File: src/rtl/riscv_hpm_counter_bank.sv
// RISC-V hpm counter bank: counters, event selectors and mcountinhibit on the shared CSR port; reads are combinational.
// Writes land at the next edge; event pulses show two edges after they arrive. No backpressure; every access completes in one cycle.
// Define RISCV_HPM_OVERFLOW_IRQ_EN to add per-counter overflow flags, enables (0x7C0/0x7C1) and a registered interrupt.
module riscv_hpm_counter_bank #(
  parameter int NUM_COUNTERS  = 4,
  parameter int NUM_EVENTS    = 8,
  parameter int COUNTER_WIDTH = 40
) (
  input  logic                  clk,
  input  logic                  reset_n,
  input  logic [NUM_EVENTS-1:0] event_in,
  input  logic [11:0]           read_address,
  output logic [31:0]           read_data_out,
  output logic                  read_hit_out,
  input  logic [11:0]           write_address,
  input  logic [31:0]           write_data_in,
  input  logic [1:0]            write_mode,
  output logic                  overflow_irq_out
);

  localparam int HW = COUNTER_WIDTH - 32;

  function automatic logic [31:0] apply_op(input logic [1:0] mode, input logic [31:0] old_val,
                                           input logic [31:0] wdat);
    case (mode)
      2'b01:   apply_op = wdat;
      2'b10:   apply_op = old_val | wdat;
      2'b11:   apply_op = old_val & ~wdat;
      default: apply_op = old_val;
    endcase
  endfunction

  logic [NUM_EVENTS-1:0]   event_q;
  logic [NUM_COUNTERS-1:0] inhibit;
  logic [31:0]             ev_ext;
  logic                    wr_en;
  logic [31:0]             inh_word;

  // Bit 0 is a permanent zero so that selector 0 and out-of-range selectors count nothing.
  assign ev_ext   = 32'({event_q, 1'b0});
  assign wr_en    = (write_mode != 2'b00);
  assign inh_word = 32'({inhibit, 3'b000});

  always_ff @(posedge clk or negedge reset_n) begin
    if (!reset_n) begin
      event_q <= '0;
      inhibit <= '0;
    end else begin
      event_q <= event_in;
      if (wr_en && write_address == 12'h320)
        inhibit <= NUM_COUNTERS'(apply_op(write_mode, inh_word, write_data_in) >> 3);
    end
  end

  logic [NUM_COUNTERS-1:0][31:0] rd_dat;
  logic [NUM_COUNTERS-1:0]       rd_hit;
`ifdef RISCV_HPM_OVERFLOW_IRQ_EN
  logic [NUM_COUNTERS-1:0]       wrap;
`endif

  for (genvar g = 0; g < NUM_COUNTERS; g++) begin : g_cnt
    localparam logic [11:0] LO_ADDR  = 12'hB03 + 12'(g);
    localparam logic [11:0] HI_ADDR  = 12'hB83 + 12'(g);
    localparam logic [11:0] SEL_ADDR = 12'h323 + 12'(g);

    logic [COUNTER_WIDTH-1:0] cnt_q;
    logic [4:0]               sel_q;
    logic                     wr_lo, wr_hi, inc;

    assign wr_lo = wr_en && (write_address == LO_ADDR);
    assign wr_hi = wr_en && (write_address == HI_ADDR);
    // A write to either half of this counter drops the same-cycle increment.
    assign inc   = ev_ext[sel_q] && !inhibit[g] && !wr_lo && !wr_hi;

    always_ff @(posedge clk or negedge reset_n) begin
      if (!reset_n) begin
        cnt_q <= '0;
        sel_q <= '0;
      end else begin
        if (wr_lo)
          cnt_q <= {cnt_q[COUNTER_WIDTH-1:32], apply_op(write_mode, cnt_q[31:0], write_data_in)};
        else if (wr_hi)
          cnt_q <= {HW'(apply_op(write_mode, 32'(cnt_q[COUNTER_WIDTH-1:32]), write_data_in)),
                    cnt_q[31:0]};
        else if (inc)
          cnt_q <= cnt_q + {{(COUNTER_WIDTH-1){1'b0}}, 1'b1};
        if (wr_en && write_address == SEL_ADDR)
          sel_q <= 5'(apply_op(write_mode, 32'(sel_q), write_data_in));
      end
    end

`ifdef RISCV_HPM_OVERFLOW_IRQ_EN
    assign wrap[g] = inc && (&cnt_q);
`endif

    assign rd_hit[g] = (read_address == LO_ADDR) || (read_address == HI_ADDR) ||
                       (read_address == SEL_ADDR);
    assign rd_dat[g] = (read_address == LO_ADDR)  ? cnt_q[31:0] :
                       (read_address == HI_ADDR)  ? 32'(cnt_q[COUNTER_WIDTH-1:32]) :
                       (read_address == SEL_ADDR) ? 32'(sel_q) : 32'h0;
  end

`ifdef RISCV_HPM_OVERFLOW_IRQ_EN
  logic [NUM_COUNTERS-1:0] ovf_flag, ovf_en;
  logic                    irq_q;
  logic                    flag_wr;

  assign flag_wr = wr_en && (write_address == 12'h7C0);

  always_ff @(posedge clk or negedge reset_n) begin
    if (!reset_n) begin
      ovf_flag <= '0;
      ovf_en   <= '0;
      irq_q    <= 1'b0;
    end else begin
      // Hardware wrap is ORed last so it beats a same-cycle software clear.
      if (flag_wr && write_mode == 2'b10)
        ovf_flag <= ovf_flag | write_data_in[NUM_COUNTERS-1:0] | wrap;
      else if (flag_wr)
        ovf_flag <= (ovf_flag & ~write_data_in[NUM_COUNTERS-1:0]) | wrap;
      else
        ovf_flag <= ovf_flag | wrap;
      if (wr_en && write_address == 12'h7C1)
        ovf_en <= NUM_COUNTERS'(apply_op(write_mode, 32'(ovf_en), write_data_in));
      irq_q <= |(ovf_flag & ovf_en);
    end
  end

  assign overflow_irq_out = irq_q;
`else
  assign overflow_irq_out = 1'b0;
`endif

  always_comb begin
    read_data_out = 32'h0;
    read_hit_out  = 1'b0;
    for (int i = 0; i < NUM_COUNTERS; i++) begin
      read_data_out = read_data_out | rd_dat[i];
      read_hit_out  = read_hit_out | rd_hit[i];
    end
    if (read_address == 12'h320) begin
      read_data_out = inh_word;
      read_hit_out  = 1'b1;
    end
`ifdef RISCV_HPM_OVERFLOW_IRQ_EN
    if (read_address == 12'h7C0) begin
      read_data_out = 32'(ovf_flag);
      read_hit_out  = 1'b1;
    end
    if (read_address == 12'h7C1) begin
      read_data_out = 32'(ovf_en);
      read_hit_out  = 1'b1;
    end
`endif
  end

endmodule

File: config.mk
export PLATFORM = ihp-sg13g2
export DESIGN_NAME = riscv_hpm_counter_bank
export DESIGN_NICKNAME = d
export VERILOG_FILES = /design/src/rtl/riscv_hpm_counter_bank.sv
export SDC_FILE = /design/constraint.sdc
export NUM_CORES = 1
export LEC_CHECK = 0
export ABC_AREA = 1
export BUFFER_PORTS_ARGS = -buffer_cell sg13g2_buf_2
export CAP_MARGIN = 5
export CORE_UTILIZATION = 35
export DETAILED_ROUTE_END_ITERATION = 10
export HOLD_SLACK_MARGIN = 0.12
export SETUP_SLACK_MARGIN = 0.05
export SLEW_MARGIN = 40
export SYNTH_ARGS = -nofsm -noshare
export SYNTH_HDL_FRONTEND = slang
export SYNTH_SLANG_ARGS = --single-unit
File: constraint.sdc
create_clock -name clk -period 3.1 [get_ports clk]
set_input_delay 0.465 -clock clk [delete_from_list [all_inputs] [get_ports clk]]
set_output_delay 0.465 -clock clk [all_outputs]
set_load 0.03 [all_outputs]
==> results of run 1 <==
==> what timing repair did <==
item / 4_1_cts / 5_1_grt
setup buffers: 0 / 72
resized for setup: 0 / 18
endpoints found under the setup margin: 0 / 32
hold buffers: 0 / 1
hold endpoints to repair: 0 / 1
==> power groups by stage <==
stage                     Combinational [mW]  Sequential (mW)  Clock [mW]
after floorplan                        0.315             3.49           0
after global placement                 0.421             3.55           0
after detailed placement               0.429             3.55           0
after CTS                              0.433             3.52        2.36
after global routing                   0.496             3.53        2.47
final                                  0.450             3.52        2.36
==> logic make-up after synthesis <==
logic type / synth area share
xor+xnor: 0.006837
flops: 0.3692
compound gates: 0.2310
other cells: 0.0002849
buf+inv: 0.1230
simple gates: 0.2697
==> how the worst min path moves through the flow <==
stage,start,endpoint,slack [ns],cells after the start
finish,event_in[1],event_q[1],0.17,1
global placement,g_cnt[2].cnt_q[3],g_cnt[2].cnt_q[3],0.30,2
global route,event_in[5],event_q[5],0.12,1
floorplan,g_cnt[0].cnt_q[3],g_cnt[0].cnt_q[3],0.28,2
CTS,event_in[3],event_q[3],0.13,1
detailed placement,g_cnt[3].sel_q[2],g_cnt[3].sel_q[2],0.31,2
==> sequential cells by signal, indices dropped and copies added (netlist names) <==
register	flops
event_q	8
g_cnt.sel_q	20
inhibit	4
g_cnt.cnt_q	160
==> through the flow <==
stage / power [mW] / cell area [µm²]
5_1_grt: 6.499 / 28200
6_report: 6.334 / 28200
4_1_cts: 6.316 / 27540
3_3_place_gp: 3.968 / 26040
3_5_place_dp: 3.979 / 26040
2_1_floorplan: 3.803 / 25490
==> synth_stat cells <==
library cell	count	area [µm²]
a21oi_1	101	916.3
xnor2_1	11	159.7
nand2b_2	2	29.03
nor3_1	37	335.7
nand3b_1	8	101.6
nor4_1	12	130.6
and2_1	8	72.58
a221oi_1	11	159.7
nor2b_1	11	99.79
buf_8	2	47.17
inv_2	3	21.77
nor3_2	5	81.65
tielo	1	7.258
nor4_2	3	65.32
buf_2	23	208.7
buf_4	2	29.03
nand4_1	29	315.7
a22oi_1	192	2083
o21ai_1	281	2549
inv_4	1	10.89
xor2_1	1	14.52
nor2_2	15	163.3
buf_1	190	1379
and3_1	6	76.20
nand2b_1	23	208.7
nand2_1	338	2453
nor2_1	127	921.7
inv_1	264	1437
nand3_1	180	1633
a21o_1	14	177.8
nand2_2	14	152.4
or2_1	2	18.14
dfrbpq_1	192	9406
nor2b_2	1	12.70
==> metal layers <==
layer,track usage,vias to the layer above,routed length (µm)
Metal1,-,7605,-
Metal5,0,-,169
Metal3,0.1687,850,34210
Metal2,0.2364,7502,33980
Metal4,0.005040,26,6156
==> final cells by class <==
| type | count | share of cell area |
|---|---|---|
| Tie cell | 1 | 0.0002573 |
| Multi-Input combinational cell | 1432 | 0.4618 |
| Sequential cell | 192 | 0.3337 |
| Timing Repair Buffer | 346 | 0.09887 |
| Clock buffer | 49 | 0.05333 |
| Inverter | 268 | 0.05211 |
==> critical path: stages (launching register included) <==
cell,delay (ns)
dfrbpq_2,0.19
nand3_1,0.16
nor2_2,0.11
inv_2,0.05
nor4_2,0.18
nand3_1,0.19
nor4_2,0.26
nand2_2,0.11
nor2b_2,0.10
nand2_2,0.09
nor2_2,0.09
nand2_2,0.08
nor2_2,0.11
nand2_2,0.08
nor2_2,0.10
nand3_1,0.09
buf_4,0.11
nor2_2,0.08
nand2_2,0.10
nor3_2,0.19
nand3_1,0.18
nor2b_2,0.12
o21ai_1,0.10
nand2_2,0.06
==> metrics.md, run 1 <==
| Metric | Value |
|---|---|
| Status | `finished with violations` |
| Failing checks | `max-fanout violations` |
| Setup crit end kind | `flip-flop` |
| N_taps | `0` |
| Cell internal pwr | `5.113 mW` |
| Final Cycle Share | `0.9786` |
| Non-Filler Instances | `2288` |
| Final #Nets | `2358` |
| Slew margin rel. | `0.7055` |
| CP endpoint | `g_cnt[2].cnt_q[38]` |
| Clock Tree Root | `buf_8` |
| Least-Margin Pin Slew | `0.7384 ns` |
| Drt initial violations | `1220` |
| Final HPWL DP | `58.45 mm` |
| Reg-to-reg setup timing slack | `0.07 ns` |
| CTS H-tree depth | `5` |
| Drt drc | `0` |
| Pins over their fanout limit | `1` |
| PortBufs | `100` |
| RSZ-0062 raised after global routing | `true` |
| Final Wtd Congestion | `0.5803` |
| Worst path required time | `3.36 ns` |
| Area growth from synthesis to layout | `10.67%` |
| DRT Pass-1 Iters | `5` |
| Total wire length | `74.52 mm` |
| Fillers | `4762` |
| Total grt overflow | `0` |
| Syn nets | `2178` |
| GRT Total Usage | `0.1009` |
| Synthesized cell area | `25490 µm²` |
| Core area | `72270 µm²` |
| Wire per inst | `32.57 µm` |
| Flop pwr share | `0.556` |
| Peak VDD IR | `4.246 mV` |
| Gate power share | `0.071` |
| HP Class | `input pin to flip-flop` |
| Vias | `15980` |
| Pwr dens | `224.6 nW/µm²` |
| CTS tree | `built` |
| Commonest non-fill, non-tap cell in the layout | `nand2_1` |
| Final Core Density | `0.3903` |
| Net Sw Frac | `0.1924` |
| Width of the chip | `304.8 µm` |
| CP arrival | `3.30 ns` |
| FF+latch count, synth | `192` |
| Fmax | `0.3296 GHz` |
| R2r worst-path depth | `23` |
| Startpoint Class | `flip-flop` |
| Share of post-route cells with drive strength above 1 | `0.09965` |
| Crit Reg-Reg Endpoint | `g_cnt[2].cnt_q[38]` |
| Final setup viols | `0` |
| Clock share of power | `0.373` |
| Pre-CTS setup slack | `0.07659 ns` |
| Starting density of the core | `0.3526` |
| Layout Skew | `0.006361 ns` |
| Worst setup startpoint | `g_cnt[2].cnt_q[2]` |
| Worst-path fanout max | `6` |
| Commonest non-fill, non-tap cells in the layout | `335 x nand2_1, 281 x o21ai_1, 264 x inv_1` |
| Max Cap Viol | `0` |
| Largest net degree at the start of global routing | `17` |
| Psw | `1.218 mW` |
| Syn_area_per_cell | `12.08 µm²` |
| Post-Syn Instances | `2110` |
| RR Startpoint | `g_cnt[2].cnt_q[2]` |
| Max Slew Vio Count | `0` |
| Hold slack | `0.1693 ns` |
| Total clock sinks | `192` |
| Yosys warns | `1` |
| Die ar. | `92930 µm²` |
| Area of the multi-input gates | `13020 µm²` |
| TNS Setup | `0 ns` |
| Vias in the first global route | `14760` |
| Die Height | `304.8 µm` |
| Clk buf depth | `3` |
| Fin worst setup slack | `0.06623 ns` |
| Clock Pin Slew Worst Setup and Hold Paths | `0.03 ns` |
| Vias per cell | `6.986` |
| Kind of critical path | `flip-flop to flip-flop` |
| Sequential area share after synthesis | `0.3692` |
| First-pass GRT wire length | `108.4 mm` |
| Antenna cells | `0` |
| Final hold vios | `0` |
| Register area | `9411 µm²` |
| Ports | `102` |
| Initial antenna violation count | `0` |
| Row cnt | `71` |
| Synth unique cells | `34` |
| Post-route minimum period | `3.034 ns` |
| Placed Cells incl. Taps | `2166` |
| Worst-Skew Late Latency | `0.38 ns` |
| P_leak | `2855 nW` |
| Antenna viol nets, final | `0` |
| Cts bufs inserted | `49` |
Note: power is estimated with default switching activity, not from simulation.
==> run 2, diff against run 1 <==
Settings changed: PLACE_DENSITY from default to 0.53.
==> run 2 against run 1 <==
Highest routed layer unchanged; largest cell class unchanged; critical path depth is the same; register-to-register slack got worse by 0.04 ns; largest power group unchanged; first-iteration DRC count rose by 5.3%; the run still ends with max-fanout violations unresolved; critical endpoint is now g_cnt[2].cnt_q[35]; clock-buffer cell count did not move; setup slack got worse by 0.038 ns.
==> metrics.md, run 2 (synthesis gave the netlist of run 1 again) <==
| Metric | Value |
|---|---|
| Max incr delay on CP | `0.24 ns` |
| Pwr dens | `222.9 nW/µm²` |
| Clock share of power | `0.375` |
| Commonest non-fill, non-tap cells in the layout | `335 x nand2_1, 281 x o21ai_1, 263 x inv_1` |
| PortBufs | `100` |
| Starting density of the core | `0.3526` |
| Net Sw Frac | `0.1935` |
| CTS H-tree depth | `5` |
| Core area | `72270 µm²` |
| Max Slew Vio Count | `0` |
| Placed Cells incl. Taps | `2185` |
| Kind of critical path | `flip-flop to flip-flop` |
| Final setup viols | `0` |
| Width of the chip | `304.8 µm` |
| GRT Total Usage | `0.1066` |
| Status | `finished with violations` |
| Clock Tree Root | `buf_8` |
| Total clock sinks | `192` |
| Post-route cell area | `28490 µm²` |
| Failing checks | `max-fanout violations` |
| Hold path endpoint | `inhibit[0]` |
| Slowest cell on crit path | `nor4_2` |
| RSZ-0062 raised after global routing | `true` |
| Layout Skew | `0.01096 ns` |
| Wire per inst | `33.58 µm` |
| CP arrival | `3.32 ns` |
| Metal3 wire length | `36.68 mm` |
| CTS tree | `built` |
| Cts bufs inserted | `49` |
| Commonest non-fill, non-tap cell in the layout | `nand2_1` |
| Final #Nets | `2384` |
| Total chip power | `6.350 mW` |
| Post-route minimum period | `3.071 ns` |
| Max Cap Viol | `0` |
| Final Cycle Share | `0.9908` |
| CP Buf/Inv Count | `3` |
| Area after DPL | `26200 µm²` |
| Largest net degree at the start of global routing | `17` |
| Length of routed Metal4 wiring | `4.912 mm` |
| Initial antenna violation count | `0` |
| Largest delay share family, worst path | `simple AND/OR/NAND/NOR gates` |
| Register with the most flip-flops | `g_cnt.cnt_q` |
| Reg-to-reg setup timing slack | `0.03 ns` |
| Flop pwr share | `0.554` |
| Cell internal pwr | `5.118 mW` |
| TNS Setup | `0 ns` |
| Non-Filler Instances | `2314` |
| Final Wtd Congestion | `0.5607` |
| Area growth from synthesis to layout | `11.78%` |
| Clk buf depth | `3` |
| Total grt overflow | `0` |
| Row cnt | `71` |
| Vias in the first global route | `15050` |
| Fmax | `0.3256 GHz` |
| Gate power share | `0.071` |
| Worst-Skew Late Latency | `0.39 ns` |
| Worst Hold Launch | `write_data_in[3]` |
| Worst path required time | `3.35 ns` |
| Drt drc | `0` |
| Crit Reg-Reg Endpoint | `g_cnt[2].cnt_q[35]` |
| First-pass GRT wire length | `112.7 mm` |
| Worst-path fanout max | `4` |
| Least-Margin Pin Slew | `0.5066 ns` |
| Die ar. | `92930 µm²` |
| N_taps | `0` |
| Final HPWL DP | `61.54 mm` |
| HP Class | `input pin to flip-flop` |
| Antenna viol nets, final | `0` |
| Ports | `102` |
| Wl on Metal2 | `36.03 mm` |
| Worst Hold Path Cells | `3` |
| Slew margin rel. | `0.7979` |
| Final hold vios | `0` |
| Antenna cells | `0` |
| Fillers | `4818` |
| Total wire length | `77.71 mm` |
| RR Startpoint | `g_cnt[2].cnt_q[0]` |
| Max reg flops | `160` |
| WP depth | `23` |
| Psw | `1.229 mW` |
| Vias | `15740` |
| Peak VDD IR | `4.531 mV` |
| Clock Pin Slew Worst Setup and Hold Paths | `0.03 ns` |
| Drt initial violations | `1285` |
| Crit-path cells | `nand3_1 > nor2_2 > inv_2 > nor4_2 > nand3_1 > nor4_2 > nand2_2 > nor2b_2 > nand2_2 > nor2_2 > nand2_2 > nor2_2 > nand2_2 > nor2_2 > nand3_1 > nor2_2 > nand2_2 > nor3_2 > buf_2 > buf_1 > nand2b_1 > nand3_1 > a22oi_1` |
| Startpoint Class | `flip-flop` |
| DRT Pass-1 Iters | `5` |
| Largest regs | `g_cnt.cnt_q x160, g_cnt.sel_q x20, event_q x8` |
| P_leak | `2826 nW` |
| Setup crit end kind | `flip-flop` |
| Pins over their fanout limit | `1` |
| Share of post-route cells with drive strength above 1 | `0.1029` |
| Die Height | `304.8 µm` |
| Final Core Density | `0.3942` |
| Vias per cell | `6.802` |
| R2r worst-path depth | `23` |
## run 2: metal layers
layer,up-vias,track usage,share of wire
Metal4,12,0.005682,0.063
Metal5,-,0,0.0011
Metal3,628,0.1835,0.47
Metal2,7443,0.2428,0.46
Metal1,7657,-,-
## run 2: worst register-to-register path: stages (launching register included)
cell and delay [ns]:
dfrbpq_2 0.19, nand3_1 0.17, nor2_2 0.11, inv_2 0.05, nor4_2 0.18, nand3_1 0.23, nor4_2 0.24, nand2_2 0.10
nor2b_2 0.11, nand2_2 0.10, nor2_2 0.12, nand2_2 0.08, nor2_2 0.10, nand2_2 0.09, nor2_2 0.12, nand3_1 0.17
nor2_2 0.10, nand2_2 0.09, nor3_2 0.16, buf_2 0.13, buf_1 0.07, nand2b_1 0.07, nand3_1 0.07, a22oi_1 0.10
## run 2: cell type report
cell class,count,area (µm²),area share
multi-input combinational,1432,13020,0.4569
sequential,192,9413,0.3304
timing repair buffer,372,3074,0.1079
clock buffer,49,1504,0.05280
inverter,268,1471,0.05166
tie,1,7.258,0.0002548
## run 2: metrics by stage
step / hold slack (ns) / setup WS (ns)
final: 0.3008 / 0.02867
after global routing: 0.2723 / -0.2023
after CTS: 0.1220 / 0.08876
after detailed placement: 0.3063 / 0.07312
after global placement: 0.2983 / 0.1462
after floorplan: 0.2785 / 0.6566
## run 2: power groups by stage
stage | sequential (mW) | combinational [mW] | clock [mW]
after floorplan | 3.49 | 0.315 | 0
after global placement | 3.54 | 0.430 | 0
after detailed placement | 3.54 | 0.433 | 0
after CTS | 3.51 | 0.437 | 2.39
after global routing | 3.52 | 0.506 | 2.51
final | 3.52 | 0.454 | 2.38
## run 2: worst max-delay path by stage
stage,from,endpoint,slack (ns)
6_report,g_cnt[2].cnt_q[0],g_cnt[2].cnt_q[35],0.03
5_1_grt,g_cnt[2].cnt_q[0],g_cnt[2].cnt_q[23],-0.20
3_5_place_dp,g_cnt[2].cnt_q[2],g_cnt[2].cnt_q[38],0.07
4_1_cts,g_cnt[2].cnt_q[2],g_cnt[2].cnt_q[38],0.09
2_1_floorplan,g_cnt[1].cnt_q[0],g_cnt[1].cnt_q[39],0.66
3_3_place_gp,g_cnt[2].cnt_q[9],g_cnt[2].cnt_q[38],0.15
## run 2: timing repair
action | CTS | global route
endpoints found under the setup margin | 0 | 27
gates resized for setup | 0 | 22
hold endpoints to repair | 0 | 8
hold buffers | 0 | 8
setup buffers | 0 | 73
==> run 3, diff against run 2 <==
Settings changed: REMOVE_ABC_BUFFERS from default to 1, SKIP_CTS_REPAIR_TIMING from default to 1.
==> run 3 against run 2 <==
The run still ends with max-fanout violations unresolved; sequential cell count unchanged; clock skew is 0.00096 ns lower; sequential power barely moved; hold slack better by 0.0079 ns; die area did not move; via count decreased by 1.8%; core utilization decreased by 0.39 points; total power about the same; largest cell class unchanged; highest routed layer unchanged.
==> metrics.md, run 3 (synthesis gave the netlist of run 1 again) <==
| Metric | Value |
|---|---|
| Non-Filler Instances | `2274` |
| Vias per cell | `6.798` |
| Setup crit end kind | `flip-flop` |
| Pwr dens | `225.1 nW/µm²` |
| Metal3 wire length | `36.44 mm` |
| Area growth from synthesis to layout | `10.68%` |
| P_leak | `2858 nW` |
| Slew margin rel. | `0.8167` |
| Cts bufs inserted | `49` |
| Layout Skew | `0.01001 ns` |
| RSZ-0062 raised after global routing | `true` |
| N_taps | `0` |
| Total grt overflow | `0` |
| Worst path required time | `3.37 ns` |
| Initial antenna violation count | `1` |
| Peak VDD IR | `4.999 mV` |
| R2r worst-path depth | `23` |
| Final #Nets | `2344` |
| Clk buf depth | `3` |
| Area after DPL | `26190 µm²` |
| Max reg flops | `160` |
| Post-route minimum period | `2.817 ns` |
| Pins over their fanout limit | `1` |
| Vias | `15460` |
| Status | `finished with violations` |
| Pre-CTS setup slack | `0.09239 ns` |
| Post-route cell area | `28210 µm²` |
| Commonest non-fill, non-tap cell in the layout | `nand2_1` |
| Total wire length | `76.88 mm` |
| DRT Pass-1 Iters | `5` |
| Die Height | `304.8 µm` |
| Total clock sinks | `192` |
| Largest net degree at the start of global routing | `17` |
| Core area | `72270 µm²` |
| Ports | `102` |
| Vias in the first global route | `14860` |
| Fmax | `0.3550 GHz` |
| First-pass GRT wire length | `111.9 mm` |
| Length of routed Metal4 wiring | `4.827 mm` |
| Worst-Skew Late Latency | `0.39 ns` |
| Antenna viol nets, final | `0` |
| Failing checks | `max-fanout violations` |
| Final hold vios | `0` |
| Width of the chip | `304.8 µm` |
| Final Core Density | `0.3903` |
| CTS tree | `built` |
| Clock Pin Slew Worst Setup and Hold Paths | `0.03 ns` |
| Share of post-route cells with drive strength above 1 | `0.1042` |
| Drt drc | `0` |
| Max Cap Viol | `0` |
| Wire per inst | `33.81 µm` |
| CP arrival | `3.09 ns` |
| Fillers | `4750` |
| PortBufs | `100` |
| Largest regs | `g_cnt.cnt_q x160, g_cnt.sel_q x20, event_q x8` |
| HP Class | `flip-flop to flip-flop` |
| Final setup viols | `0` |
| Wl on Metal2 | `35.17 mm` |
| Drt initial violations | `1134` |
| Die ar. | `92930 µm²` |
| Worst Hold Path Cells | `2` |
| Least-Margin Pin Slew | `0.4596 ns` |
| GRT Total Usage | `0.1059` |
| Kind of critical path | `flip-flop to flip-flop` |
| Antenna cells | `0` |
| Clock Tree Root | `buf_8` |
| Fin worst setup slack | `0.2831 ns` |
| Starting density of the core | `0.3526` |
| Row cnt | `71` |
| CTS H-tree depth | `5` |
| Register with the most flip-flops | `g_cnt.cnt_q` |
| Final Cycle Share | `0.9087` |
| Max Slew Vio Count | `0` |
| Final Wtd Congestion | `0.5243` |
| Startpoint Class | `flip-flop` |
| Final HPWL DP | `61.05 mm` |
| Commonest non-fill, non-tap cells in the layout | `336 x nand2_1, 281 x o21ai_1, 259 x inv_1` |
| Worst-path fanout max | `4` |
| TNS Setup | `0 ns` |
| Placed Cells incl. Taps | `2181` |
## run 3: layer usage
| metal | up-vias | part of all wire | GRT usage |
|---|---|---|---|
| Metal2 | 7210 | 0.46 | 0.2392 |
| Metal5 | - | 0.0058 | 0.001215 |
| Metal4 | 28 | 0.063 | 0.006140 |
| Metal1 | 7574 | - | - |
| Metal3 | 646 | 0.47 | 0.1824 |
## run 3: final cells by class
type,instances,area [µm²],area share
tie cells,1,7.258,0.0002573
clock buffers,49,1504,0.05333
multi-input cells,1432,13030,0.4620
repair buffers,332,2767,0.09810
inverters,268,1479,0.05243
flip-flops and latches,192,9417,0.3338
## run 3: report_power, final
group	switching, mW	internal (mW)
Sequential	0.0815	3.43
Combinational	0.302	0.146
Clock	0.846	1.53
## run 3: worst paths after layout
check	startpoint	to	slack, ns
max in group asynchronous	reset_n	g_cnt[2].cnt_q[9]	1.90
worst max register to register	g_cnt[0].cnt_q[13]	g_cnt[0].cnt_q[39]	0.28
worst min-delay path	g_cnt[0].cnt_q[3]	g_cnt[0].cnt_q[3]	0.31
min in group asynchronous	reset_n	g_cnt[3].cnt_q[22]	0.54
worst min register to register	g_cnt[0].cnt_q[3]	g_cnt[0].cnt_q[3]	0.31
worst max-delay path	g_cnt[0].cnt_q[13]	g_cnt[0].cnt_q[39]	0.28
## run 3: stage by stage
stage	hold slack (ns)	power, mW
finish	0.3088	6.349
global route	0.2737	6.524
CTS	0.1225	6.337
detailed placement	0.3001	3.976
global placement	0.3010	3.971
floorplan	0.2785	3.756
## run 3: critical path, stage by stage (launching register included)
cell and delay (ns):
dfrbpq_2 0.21, inv_2 0.05, nor4_2 0.14, nand3_1 0.17, nor3_2 0.13, nand3_1 0.10, buf_4 0.10, nor4_2 0.22
nand2_2 0.11, nor2_2 0.14, nand2_2 0.09, nor2_2 0.10, nand2_2 0.08, nor2_2 0.11, nand2_2 0.08, nor2_2 0.12
nand2b_2 0.09, nor2_2 0.10, nand2b_2 0.09, inv_2 0.04, nand3_1 0.13, o21ai_1 0.14, nand3_1 0.08, and2_1 0.08
